File: config.mk
export PLATFORM = asap7
export DESIGN_NAME = line_scan_sequencer
export DESIGN_NICKNAME = d
export VERILOG_FILES = /design/src/rtl/line_scan_sequencer.sv
export SDC_FILE = /design/constraint.sdc
export NUM_CORES = 1
export LEC_CHECK = 0
export BUFFER_PORTS_ARGS = -buffer_cell BUFx4_ASAP7_75t_R
export CORE_MARGIN = 1
export CORE_UTILIZATION = 60
export CORNER = WC
export DETAILED_ROUTE_END_ITERATION = 12
export MAX_ROUTING_LAYER = M5
export PLACE_DENSITY = 0.84
export SLEW_MARGIN = 25
export SYNTH_ARGS = -nofsm -noshare
export SYNTH_HDL_FRONTEND = slang
export SYNTH_SLANG_ARGS = --single-unit
File: constraint.sdc
# times in ps, capacitances in fF
create_clock -name clk -period 600 [get_ports clk]
set_input_delay 60 -clock clk [delete_from_list [all_inputs] [get_ports clk]]
set_output_delay 60 -clock clk [all_outputs]
set_load 1 [all_outputs]
File: src/rtl/line_scan_sequencer.sv
`default_nettype none
// ============================================================================
// Module      : line_scan_sequencer
// Description : Drives the select inputs of a 3-to-8 line decoder, stepping
//               through the lines enabled in a mask and holding each one for
//               dwell+1 cycles. Supports one-shot and continuous scanning.
// Ports       : clk      - system clock, rising edge
//               reset    - synchronous active-high reset
//               start    - begin a scan (IDLE only)
//               stop     - abort a scan (SCAN only)
//               oneshot  - 1 = single frame, 0 = continuous (captured at start)
//               mask     - lines to visit (captured at start)
//               dwell    - per-line hold is dwell+1 cycles (captured at start)
//               Enable   - decoder enable, high only while scanning
//               A, B, C  - decoder select, A is MSB
//               busy     - high while scanning
//               done     - one-cycle pulse at the end of each frame
// Revision    : 1.0 - initial release
// ============================================================================
module line_scan_sequencer #(
    parameter int DWELL_W = 8
) (
    input  logic               clk,
    input  logic               reset,
    input  logic               start,
    input  logic               stop,
    input  logic               oneshot,
    input  logic [7:0]         mask,
    input  logic [DWELL_W-1:0] dwell,
    output logic               Enable,
    output logic               A,
    output logic               B,
    output logic               C,
    output logic               busy,
    output logic               done
);

    typedef enum logic [0:0] {
        S_IDLE = 1'b0,
        S_SCAN = 1'b1
    } state_t;

    state_t             r_state;
    logic [2:0]         r_idx;
    logic [DWELL_W-1:0] r_cnt;
    logic [DWELL_W-1:0] r_dwell;
    logic [7:0]         r_mask;
    logic               r_oneshot;
    logic               r_enable;
    logic               r_busy;
    logic               r_done;

    logic               w_has_next;
    logic [2:0]         w_next_idx;
    logic [2:0]         w_start_idx;
    logic [2:0]         w_wrap_idx;
    logic               w_expired;

    // Index of the lowest set bit; callers guarantee the mask is nonzero.
    function automatic logic [2:0] f_lowest(input logic [7:0] m);
        logic [2:0] r;
        r = 3'd0;
        for (int i = 7; i >= 0; i--) begin
            if (m[i]) r = 3'(i);
        end
        return r;
    endfunction

    // Next enabled line strictly above the current one. Scanning downward
    // lets the lowest qualifying bit win.
    always_comb begin
        w_has_next = 1'b0;
        w_next_idx = r_idx;
        for (int i = 7; i >= 0; i--) begin
            if (r_mask[i] && (3'(i) > r_idx)) begin
                w_has_next = 1'b1;
                w_next_idx = 3'(i);
            end
        end
    end

    assign w_start_idx = f_lowest(mask);
    assign w_wrap_idx  = f_lowest(r_mask);
    assign w_expired   = (r_cnt == r_dwell);

    always_ff @(posedge clk) begin
        if (reset) begin
            r_state   <= S_IDLE;
            r_idx     <= 3'd0;
            r_cnt     <= '0;
            r_dwell   <= '0;
            r_mask    <= 8'd0;
            r_oneshot <= 1'b0;
            r_enable  <= 1'b0;
            r_busy    <= 1'b0;
            r_done    <= 1'b0;
        end else begin
            r_done <= 1'b0;
            case (r_state)
                S_IDLE: begin
                    if (start && (mask != 8'd0)) begin
                        r_state   <= S_SCAN;
                        r_mask    <= mask;
                        r_dwell   <= dwell;
                        r_oneshot <= oneshot;
                        r_idx     <= w_start_idx;
                        r_cnt     <= '0;
                        r_enable  <= 1'b1;
                        r_busy    <= 1'b1;
                    end
                end
                S_SCAN: begin
                    // stop outranks dwell expiry and frame completion.
                    if (stop) begin
                        r_state  <= S_IDLE;
                        r_enable <= 1'b0;
                        r_busy   <= 1'b0;
                    end else if (w_expired) begin
                        r_cnt <= '0;
                        if (w_has_next) begin
                            r_idx <= w_next_idx;
                        end else if (r_oneshot) begin
                            // Index is left on the final line.
                            r_state  <= S_IDLE;
                            r_enable <= 1'b0;
                            r_busy   <= 1'b0;
                            r_done   <= 1'b1;
                        end else begin
                            r_idx  <= w_wrap_idx;
                            r_done <= 1'b1;
                        end
                    end else begin
                        // Cannot wrap: it is cleared once it reaches r_dwell.
                        r_cnt <= r_cnt + DWELL_W'(1);
                    end
                end
                default: begin
                    r_state  <= S_IDLE;
                    r_enable <= 1'b0;
                    r_busy   <= 1'b0;
                end
            endcase
        end
    end

    assign Enable = r_enable;
    assign A      = r_idx[2];
    assign B      = r_idx[1];
    assign C      = r_idx[0];
    assign busy   = r_busy;
    assign done   = r_done;

endmodule
`default_nettype wire

## Word level (Yosys, flattened, before mapping)

Index checks and enable logic that the tools add are counted.

- Register bits after elaboration: 31
- Memory bits (read-only): 0
- Bits in writable memories: 0
- Output and inout bits: 6
- Bits in latches: 0
- Memories: 0

- $mul: 0
- Bitwise gates (word level): 2
- Div/mod/pow operators: 0
- Shift-type cells: 0
- Magnitude comparators: 7
- Reduce and logical (&&, ||, !) cells: 14
- Muxes and demuxes: 53
- Equal/unequal tests: 9
- $add $sub $neg: 1

Operators with widths:

| kind | number |
|---|---|
| two-way mux 3 bit | 28 |
| two-way mux 8 bit | 3 |
| two-way mux 1 bit | 18 |
| case mux 8 bit (2 select lines) | 1 |
| > comparator 3 bit, first input constant | 4 |
| inequality test 3 x 2 -> 1 bit, second input constant | 3 |
| inequality test 9 x 2 -> 1 bit, second input constant | 1 |
| adder 8 x 1 -> 8 bit, second input constant | 1 |
| equality test 8 bit | 1 |
| logical AND 1 bit | 8 |
| nonzero test 8 bit | 1 |
| > comparator 2 x 3 -> 1 bit, first input constant | 2 |
| case mux 3 bit (2 select lines) | 1 |
| AND reduction 5 bit | 1 |
| inequality test 2 bit, second input constant | 2 |
| case mux 1 bit (2 select lines) | 2 |
| AND reduction 2 bit | 2 |
| AND reduction 4 bit | 1 |
| OR reduction 4 bit | 1 |
| > comparator 1 x 3 -> 1 bit, first input constant | 1 |
| inequality test 3 bit, second input constant | 1 |
| inequality test 2 x 1 -> 1 bit, second input constant | 1 |
| inverter 1 bit | 2 |

## Depth between registers and ports, before layout

Gate-level depths: netlist (run 1).

- Word-level depth: 13
- Depth in mapped cells: 8

## Least setup slack after synthesis (run 1)

OpenSTA, ideal clock, no wires.

- Path type: reg-to-reg
- Start: register r_cnt[1]
- End: register r_idx[1]
- Period minus slack after synthesis: 420.1 ps
- Data required time: 592.1 ps
- Setup time: 7.9 ps
- Stages on the path, launching flop included: 8
- Path slack: 179.9 ps
- Data arrival time: 412.2 ps
- Path through: DFFHQNx1 > XNOR2x2 > AND4x1 > AND5x2 > OA211x2 > OR3x1 > OA211x2 > BUFx6f

- Word-level cells in the longest chain between the ends: 3

RTL lines:

| item | line | text |
|---|---|---|
| from (decl) | 45 | `logic [DWELL_W-1:0] r_cnt;` |
| from (signal assigned) | 134 | `r_cnt <= r_cnt + DWELL_W'(1);` |
| equality test 8 bit | 84 | `assign w_expired = (r_cnt == r_dwell);` |
| inequality test 2 x 1 -> 1 bit (no line) | - |  |
| AND reduction 5 bit (no line) | - |  |
| to (signal assigned) | 106 | `r_idx <= w_start_idx;` |
| to (signal assigned) | 121 | `r_idx <= w_next_idx;` |
| to (signal assigned) | 129 | `r_idx <= w_wrap_idx;` |
| to (decl) | 44 | `logic [2:0] r_idx;` |

Every way passes these cells.
A chain may end at the register's enable or synchronous reset.

## Final worst setup path (run 1)

- Start: register r_state
- End: register r_mask[1]

- Word-level cells in the longest chain between the ends: 2

RTL lines:

| item | line | text |
|---|---|---|
| from (decl) | 43 | `state_t r_state;` |
| from (signal assigned) | 88 | `r_state <= S_IDLE;` |
| from (signal assigned) | 102 | `r_state <= S_SCAN;` |
| from (signal assigned) | 115 | `r_state <= S_IDLE;` |
| inverter 1 bit (no line) | - |  |
| AND reduction 2 bit (no line) | - |  |
| to (signal assigned) | 103 | `r_mask <= mask;` |
| to (decl) | 47 | `logic [7:0] r_mask;` |

Every way passes these cells.

==> results.py, run 1 <==
metrics = {
    "cts": {
        "cts-root-buf": "BUFx2",
        "postCtsSetupBuffers": 0,
        "cts-resized-gates": 0,
        "ctsHoldBuffers": 0,
        "cts_sinks": 31,
        "numCtsBuffers": 5,
        "h-tree-depth": 2,
        "clock_latency_ps": 75,
        "clk_pin_slew_worst_paths_ps": 44,
        "cts_tree": "done",
        "clockBufferDepth": 2,
    },
    "placement": {
        "place_area_um2": 28.9,
        "gp_congestion": 0.562,
        "io_buffers": 26,
        "dp_cells": 262,
        "dp_hpwl_um": 364,
        "dp_slack_ps": 161,
    },
    "logic_synthesis": {
        "synth-seq-area-share": 0.334,
        "synth_comb_area_leader": "compound AO/OA/AOI/OAI gates",
        "synth_top_cell_by_area": "DFFHQNx1",
        "synthTopCellsByArea": "DFFHQNx1 (33%), OA211x2 (9.5%), NAND2x1 (8.4%)",
        "synthFlopType": "DFFHQNx1",
        "synthSimpleGateAreaFrac": 0.235,
        "synth-adder-area-share": 0,
        "ys_types": 35,
        "synth_compound_area_frac": 0.247,
        "netlist.area_leader.share": 0.334,
        "postSynthAreaPerCell_um2": 0.125,
        "netlist_area_um2": 27.1,
        "ys_ff_latch": 31,
        "syn-num-nets": 237,
        "async_flop_share": 0,
        "yosys.area_share.xor_xnor": 0.0656,
        "yosysWarnings": 1,
        "syn_inst": 216,
    },
    "setup_path": {
        "endpoint_kind": "flip-flop",
        "critPathMaxFanout": 25,
        "worstPathRequired_ps": 655,
        "critPathLaunchType": "flip-flop",
        "arrival_ps": 492,
        "crit_type": "flip-flop to flip-flop",
    },
    "die": {
        "die-area_um2": 76.1,
        "die_w_um": 8.72,
        "die_y_um": 8.72,
        "initial_core_util": 0.630,
        "core_area_um2": 43.0,
        "io_pins": 27,
        "num_rows": 24,
    },
    "sta": {
        "fin_crit_sh": 0.729,
        "max_freq_ghz": 2.29,
        "rsz0062_at_grt": "false",
        "worst_slack_ps": 163,
        "worst_pin_slew_ps": 173,
        "slew_headroom": 0.459,
        "fin_crit_ps": 437,
        "hold_viol_final": 0,
        "fin_worst_skew_ps": 6.98,
        "setup_viol": 0,
        "tns_ps": 0,
        "drv_slew": 0,
    },
    "grt": {
        "grt_max_degree": 26,
        "grt_pass1_wl_um": 766,
        "grt_use_total": 0.102,
        "grt_pass1_vias": 1805,
        "global_route.overflow_total": 0,
    },
    "detailed_routing": {
        "via_per_inst": 6.92,
        "wl_per_cell_um": 1.72,
        "vias": 1862,
        "totalWireLength_um": 464,
        "ant_nets": 0,
        "drc_errors": 0,
        "initialDrtViolationCount": 58,
        "drtPass1Iterations": 4,
    },
    "finish": {
        "n_antenna_cell": 0,
        "drive_gt1_frac": 0.403,
        "stdcell_count": 269,
        "syn2layout_area_growth_pct": 9.15,
        "finalInstanceArea_um2": 29.6,
        "nets": 242,
    },
    "run": {
        "cap_violations": 0,
    },
    "pwr": {
        "peakVddDrop_v": 0.00100,
        "power_density_mw_per_mm2": 3910,
        "p_leak_nw": 333,
    },
    "status": {
        "status": "completed",
    },
    "hold_path": {
        "min_path_type": "input pin to flip-flop",
    },
}
-- per-stage QoR --
step                      hold WS, ps   power, W   util
after global placement           93.3  0.0000867  0.671
final                            6.36   0.000116  0.687
after detailed placement         94.0  0.0000874  0.671
after CTS                        4.74   0.000116  0.687
after floorplan                  53.0  0.0000840      -
after global routing            0.885   0.000119  0.687
-- critical path, stage by stage (launching register included) --
cell	delay, ps
DFFHQNx1	133
AND2x2	61
OAI21x1	22
BUFx2	99
OR2x2	58
OA211x2	38
-- flip-flops by register name, summed over array words and instances (netlist names) --
name,cells
r_cnt,8
r_dwell,8
r_state,1
r_idx,3
done,1
r_mask,8
r_oneshot,1
busy,1
-- cell usage after synthesis, types with 3 or more instances --
cell type	instances
BUFx2	24
OA21x2	9
NOR2x1	10
OA211x2	22
OR5x1	3
OR3x1	8
AO32x1	3
OR2x2	3
NAND2x1	26
OAI21x1	3
OR4x1	3
INVx1	19
AND3x1	6
AND2x2	5
AO21x1	8
XNOR2x2	9
DFFHQNx1	31
-- metal layers --
| metal | up-vias | track usage | wire (um) |
|---|---|---|---|
| M1 | 741 | - | - |
| M2 | 1008 | 0.164 | 181 |
| M3 | 96 | 0.157 | 226 |
| M4 | 17 | 0.0273 | 40 |
| M5 | 0 | 0.0325 | 15 |
| M6 | 0 | - | 0 |
| M7 | - | - | 0 |
-- final timing paths --
path                             endpoint  startpoint  slack [ps]  cells past startpoint
worst min-delay path             r_idx[2]       reset           6                      2
worst max-delay path            r_mask[1]     r_state         163                      5
worst min register to register   r_cnt[6]    r_cnt[6]         107                      2
worst max register to register  r_mask[1]     r_state         163                      5
-- cell type report --
type                    count  area [um2]
flip-flops and latches     31        9.04
inverters                  20       0.889
well taps                  48        1.40
multi-input cells         136        14.8
fillers                   223        13.5
clock buffers               7       0.685
repair buffers             27        2.73
-- power by group --
part	total (W)	switching, W	internal [W]
clock	0.0000299	0.0000155	0.0000144
sequential	0.0000564	0.00000445	0.0000519
combinational	0.0000293	0.0000122	0.0000169
-- layout by cell type, fill, tap and decap left out, types with 3 or more instances in the layout --
master    count
BUFx2         6
NOR2x1       10
OR4x1         3
XNOR2x2       9
AND2x2        5
DFFHQNx1     31
NAND2x1      26
BUFx4        26
OA211x2      22
AO32x1        3
OR5x1         3
INVx1        19
AND3x1        6
OAI21x1       3
OA21x2        9
AO21x1        8
OR2x2         3
OR3x1         8
-- cells by family after synthesis --
family / Yosys count
buffers and inverters: 49
AND/OR/NAND/NOR: 68
flip-flops: 31
XOR/XNOR: 11
AO/OA/AOI/OAI: 57
No activity file was read; power rests on OpenSTA's default activity.
==> run 2, diff against run 1 <==
--- a/config.mk
+++ b/config.mk
@@ -7,11 +7,11 @@
 export LEC_CHECK = 0
 export BUFFER_PORTS_ARGS = -buffer_cell BUFx4_ASAP7_75t_R
 export CORE_MARGIN = 1
-export CORE_UTILIZATION = 60
+export CORE_UTILIZATION = 52
 export CORNER = WC
 export DETAILED_ROUTE_END_ITERATION = 12
 export MAX_ROUTING_LAYER = M5
-export PLACE_DENSITY = 0.84
+export PLACE_DENSITY = 0.77
 export SLEW_MARGIN = 25
 export SYNTH_ARGS = -nofsm -noshare
 export SYNTH_HDL_FRONTEND = slang
==> constraint.sdc (replaced) <==
# times in ps, capacitances in fF
create_clock -name clk -period 360 [get_ports clk]
set_input_delay 36 -clock clk [delete_from_list [all_inputs] [get_ports clk]]
set_output_delay 36 -clock clk [all_outputs]
set_load 1 [all_outputs]
==> run 2 against run 1 <==
The flow now finishes with violations (negative setup slack). Global-route usage down 0.12 points. Clock skew up 0.55 ps. Count of clock-buffer cells in the layout is the same. Clock power is 78% higher. Die area rose by 12%. Combinational power up 130%. Flip-flop and latch count is the same. Cell count grew 25%. Design area rose by 18%. Setup slack lost 200 ps.
==> results.py, run 2 (synthesis gave the netlist of run 1 again) <==
metrics = {
    "sta": {
        "max_freq_ghz": 2.51,
        "fin_crit_sh": 1.11,
        "whs_ps": 6.64,
        "setup_viol": 14,
        "drv_slew": 0,
        "fin_worst_skew_ps": 7.54,
        "hold_viol_final": 0,
        "worst_slack_ps": -39.0,
        "worst_pin_slew_ps": 83.4,
        "fin_crit_ps": 399,
        "slew_headroom": 0.739,
        "rsz0062_at_grt": "true",
    },
    "detailed_routing": {
        "top_layer_used": "M5",
        "totalWireLength_um": 509,
        "wl_m2_um": 214,
        "drc_errors": 0,
        "wl_m3_um": 230,
        "drtPass1Iterations": 4,
        "via_per_inst": 6.22,
        "wl_per_cell_um": 1.51,
        "initialDrtViolationCount": 56,
        "wl_m4_um": 48,
        "vias": 2096,
        "ant_nets": 0,
    },
    "finish": {
        "n_antenna_cell": 0,
        "nets": 305,
        "reg.largest.list": "r_cnt x8, r_dwell x8, r_mask x8",
        "finish.utilization": 0.694,
        "final_common_cell": "BUFx2",
        "final_cell_mix": "BUFx2 (57), DFFHQNx1 (31), NAND2x1 (26), BUFx4 (26), OA211x2 (22)",
        "stdcell_count": 337,
        "syn2layout_area_growth_pct": 29.0,
        "drive_gt1_frac": 0.551,
    },
    "placement": {
        "dp_cells": 323,
        "gp_congestion": 0.572,
        "dp_slack_ps": -36.1,
        "dp_hpwl_um": 397,
        "io_buffers": 26,
    },
    "die": {
        "num_rows": 26,
        "initial_core_util": 0.538,
        "die_y_um": 9.22,
        "core_area_um2": 50.4,
        "die_w_um": 9.22,
        "die-area_um2": 85.0,
        "io_pins": 27,
    },
    "setup_path": {
        "worstPathRequired_ps": 413,
        "crit_type": "flip-flop to flip-flop",
        "path_buf_inv": 1,
        "critPathLaunchType": "flip-flop",
        "endpoint_kind": "flip-flop",
        "crit_slowest_cell": "DFFHQNx1",
        "max_stage_delay_ps": 92,
        "arrival_ps": 452,
        "path_cells": "XNOR2x2 > AND4x1 > AND5x2 > OA211x2 > NOR2x1 > BUFx2 > AOI211x1",
        "crit_family": "simple AND/OR/NAND/NOR gates",
        "critPathMaxFanout": 4,
        "r2r_setup_slack_ps": -39,
    },
    "cts": {
        "cts_sinks": 31,
        "clk_pin_slew_worst_paths_ps": 49,
        "clock_latency_ps": 77,
        "cts_tree": "done",
        "clockBufferDepth": 2,
        "numCtsBuffers": 5,
        "h-tree-depth": 2,
        "cts-root-buf": "BUFx2",
    },
    "pwr": {
        "p_leak_nw": 425,
        "power_density_mw_per_mm2": 6020,
        "fin_total_pwr_w": 0.000211,
        "peakVddDrop_v": 0.00171,
    },
    "grt": {
        "global_route.overflow_total": 0,
        "grt_pass1_wl_um": 856,
        "grt_use_total": 0.100,
        "grt_max_degree": 19,
        "grt_pass1_vias": 1940,
    },
    "status": {
        "status": "finished with violations",
        "violations": "negative setup slack",
    },
    "hold_path": {
        "min_path_type": "input pin to flip-flop",
    },
    "run": {
        "cap_violations": 0,
    },
}
-- run 2: worst paths after layout --
path | from | endpoint | cells after the start
worst min-delay path | reset | done | 3
worst max-delay path | r_cnt[1] | r_idx[2] | 7
worst max register to register | r_cnt[1] | r_idx[2] | 7
worst min register to register | r_idx[2] | r_idx[2] | 2
-- run 2: tightest hold or removal path: stages --
cell and delay, ps:
BUFx4 32, OR5x1 31, INVx1 10
-- run 2: layout make-up --
cell class | instances | area (um2)
Multi-Input combinational cell | 136 | 15.0
Sequential cell | 31 | 9.04
Clock buffer | 7 | 0.685
Timing Repair Buffer | 90 | 7.73
Inverter | 20 | 0.904
Tap cell | 52 | 1.52
Clock inverter | 1 | 0.0729
Fill cell | 295 | 15.4
-- run 2: per-stage QoR --
| step | TNS, ps | area, um2 |
|---|---|---|
| 2_1_floorplan | -152 | 27.3 |
| 3_3_place_gp | -265 | 33.6 |
| 6_report | -346 | 35.0 |
| 5_1_grt | -474 | 35.0 |
| 3_5_place_dp | -310 | 33.6 |
| 4_1_cts | -340 | 34.8 |
-- run 2: layer usage --
metal | GRT usage | vias to the layer above
M1 | - | 868
M2 | 0.184 | 1108
M3 | 0.140 | 102
M4 | 0.0276 | 18
M5 | 0.0263 | 0
M6 | - | 0
M7 | - | -
-- run 2: repair_timing --
item | CTS | global route
setup endpoints to repair | 14 | 14
pin swaps | 9 | 5
hold buffers | 1 | 0
resized for setup | 4 | 1
endpoints found under the hold margin | 2 | 0
setup buffers | 3 | 2
-- run 2: power breakdown --
group          internal [W]  leakage, nW  switching [W]  total (W)
clock             0.0000250         11.9      0.0000281  0.0000531
combinational     0.0000394          328      0.0000266  0.0000663
sequential        0.0000864         84.8     0.00000474  0.0000913
==> run 3, diff against run 2 <==
--- a/config.mk
+++ b/config.mk
@@ -12,7 +12,9 @@
 export DETAILED_ROUTE_END_ITERATION = 12
 export MAX_ROUTING_LAYER = M5
 export PLACE_DENSITY = 0.77
+export RECOVER_POWER = 100
 export SLEW_MARGIN = 25
 export SYNTH_ARGS = -nofsm -noshare
 export SYNTH_HDL_FRONTEND = slang
 export SYNTH_SLANG_ARGS = --single-unit
+export TNS_END_PERCENT = 50
==> run 3 against run 2 <==
The run still ends with negative setup slack unresolved. Sequential power barely moved. Cell count fell by 0.59%. Clock skew increased by 0.83 ps. Flip-flop and latch count stayed put. Maximum frequency is 0.29% higher. Setup slack better by 1.2 ps. Largest cell class unchanged. Largest power group unchanged. Highest routed layer unchanged.
==> results.py, run 3 (synthesis gave the netlist of run 1 again) <==
metrics = {
    "grt": {
        "grt_max_degree": 19,
        "global_route.overflow_total": 0,
        "grt_use_total": 0.100,
        "grt_pass1_vias": 1932,
        "grt_pass1_wl_um": 853,
    },
    "detailed_routing": {
        "initialDrtViolationCount": 73,
        "wl_per_cell_um": 1.51,
        "vias": 2107,
        "via_per_inst": 6.29,
        "drc_errors": 0,
        "drtPass1Iterations": 4,
        "ant_nets": 0,
        "totalWireLength_um": 506,
    },
    "setup_path": {
        "worstPathRequired_ps": 413,
        "crit_slowest_cell": "DFFHQNx1",
        "path_cells": "XNOR2x2 > AND4x1 > AND5x2 > OA211x2 > NOR2x1 > BUFx2 > AOI211x1",
        "arrival_ps": 450,
        "r2r_setup_slack_ps": -38,
        "endpoint_kind": "flip-flop",
        "critPathLaunchType": "flip-flop",
        "max_stage_delay_ps": 92,
        "critPathMaxFanout": 4,
        "crit_type": "flip-flop to flip-flop",
    },
    "finish": {
        "syn2layout_area_growth_pct": 28.1,
        "reg.largest.list": "r_cnt x8, r_dwell x8, r_mask x8",
        "stdcell_count": 335,
        "final_cell_mix": "BUFx2 (56), DFFHQNx1 (31), NAND2x1 (26), BUFx4 (26), OA211x2 (22)",
        "nets": 303,
        "final_common_cell": "BUFx2",
        "n_fill_cell": 294,
        "n_antenna_cell": 0,
        "finalInstanceArea_um2": 34.7,
        "drive_gt1_frac": 0.548,
    },
    "cts": {
        "clk_pin_slew_worst_paths_ps": 48,
        "cts_tree": "done",
        "clockBufferDepth": 2,
        "cts_sinks": 31,
        "numCtsBuffers": 5,
        "h-tree-depth": 2,
        "cts-root-buf": "BUFx2",
        "clock_latency_ps": 77,
    },
    "sta": {
        "worst_pin_slew_ps": 83.8,
        "tns_ps": -349,
        "slew_headroom": 0.738,
        "hold_viol_final": 0,
        "fin_crit_ps": 398,
        "fin_crit_sh": 1.11,
        "max_freq_ghz": 2.51,
        "drv_slew": 0,
        "fin_worst_skew_ps": 8.36,
        "rsz0062_at_grt": "true",
        "worst_slack_ps": -37.8,
        "setup_viol": 15,
    },
    "pwr": {
        "clkPwrFrac": 0.253,
        "p_sw_w": 0.0000594,
        "combPwrFrac": 0.312,
        "p_int_w": 0.000150,
        "p_leak_nw": 419,
        "power_density_mw_per_mm2": 6050,
        "switching_share": 0.283,
        "seqPwrFrac": 0.435,
        "peakVddDrop_v": 0.00172,
    },
    "die": {
        "core_area_um2": 50.4,
        "initial_core_util": 0.538,
        "die_y_um": 9.22,
        "io_pins": 27,
        "num_rows": 26,
        "die_w_um": 9.22,
        "die-area_um2": 85.0,
    },
    "placement": {
        "place_area_um2": 33.6,
        "io_buffers": 26,
        "dp_hpwl_um": 397,
        "gp_congestion": 0.572,
        "dp_cells": 323,
    },
    "status": {
        "status": "finished with violations",
        "violations": "negative setup slack",
    },
    "hold_path": {
        "min_path_type": "input pin to flip-flop",
    },
    "run": {
        "cap_violations": 0,
    },
}
run 3: per-stage QoR:
stage          worst slack, ps  power (W)  utilization  hold slack, ps
2_1_floorplan            -56.8   0.000141            -            29.8
3_3_place_gp             -31.4   0.000158        0.666            72.7
3_5_place_dp             -36.1   0.000159        0.666            73.0
4_1_cts                  -39.2   0.000210        0.689            6.09
5_1_grt                  -52.2   0.000216        0.689            4.29
6_report                 -37.8   0.000210        0.689            7.34
run 3: per-layer routing:
| layer | vias to the layer above | routed length, um | GRT usage |
|---|---|---|---|
| M1 | 864 | - | - |
| M3 | 95 | 226 | 0.139 |
| M4 | 18 | 42 | 0.0276 |
| M2 | 1130 | 221 | 0.184 |
| M6 | 0 | 0 | - |
| M5 | 0 | 16 | 0.0263 |
| M7 | - | 0 | - |
run 3: worst paths after layout:
path | startpoint | end | depth (start not counted)
min reg2reg | r_cnt[4] | r_cnt[4] | 2
max | r_cnt[1] | r_idx[2] | 7
max reg2reg | r_cnt[1] | r_idx[2] | 7
min | reset | done | 3
run 3: cell type report:
type	instances	area (um2)	area share
clock buffers	7	0.685	0.0197
clock inverters	1	0.0729	0.00210
inverters	20	0.904	0.0260
multi-input cells	136	15.0	0.433
flip-flops and latches	31	9.04	0.260
well taps	52	1.52	0.0437
repair buffers	88	7.48	0.215
run 3: worst max-delay path: cells and delay by family, from the launching register on:
family                    cells  cell delay, ps
AOI/OAI and AO/OA             2              70
xor gates and xnor gates      1              51
buffers and inverters         1              37
DFF                           1              92
and+or+nand+nor               3             123
run 3: what timing repair did:
item	CTS	global route
gates resized for setup	4	1
pin swaps	9	4
setup endpoints to repair	14	14
hold endpoints to repair	2	0
setup buffers	2	1
hold buffers	1	0
run 3: power by group through the flow:
stage               clock network (W)  registers [W]  logic [W]
floorplan                           0      0.0000942  0.0000464
global placement                    0      0.0000946  0.0000634
detailed placement                  0      0.0000947  0.0000638
CTS                         0.0000533      0.0000913  0.0000657
global route                0.0000561      0.0000916  0.0000684
finish                      0.0000532      0.0000912  0.0000656
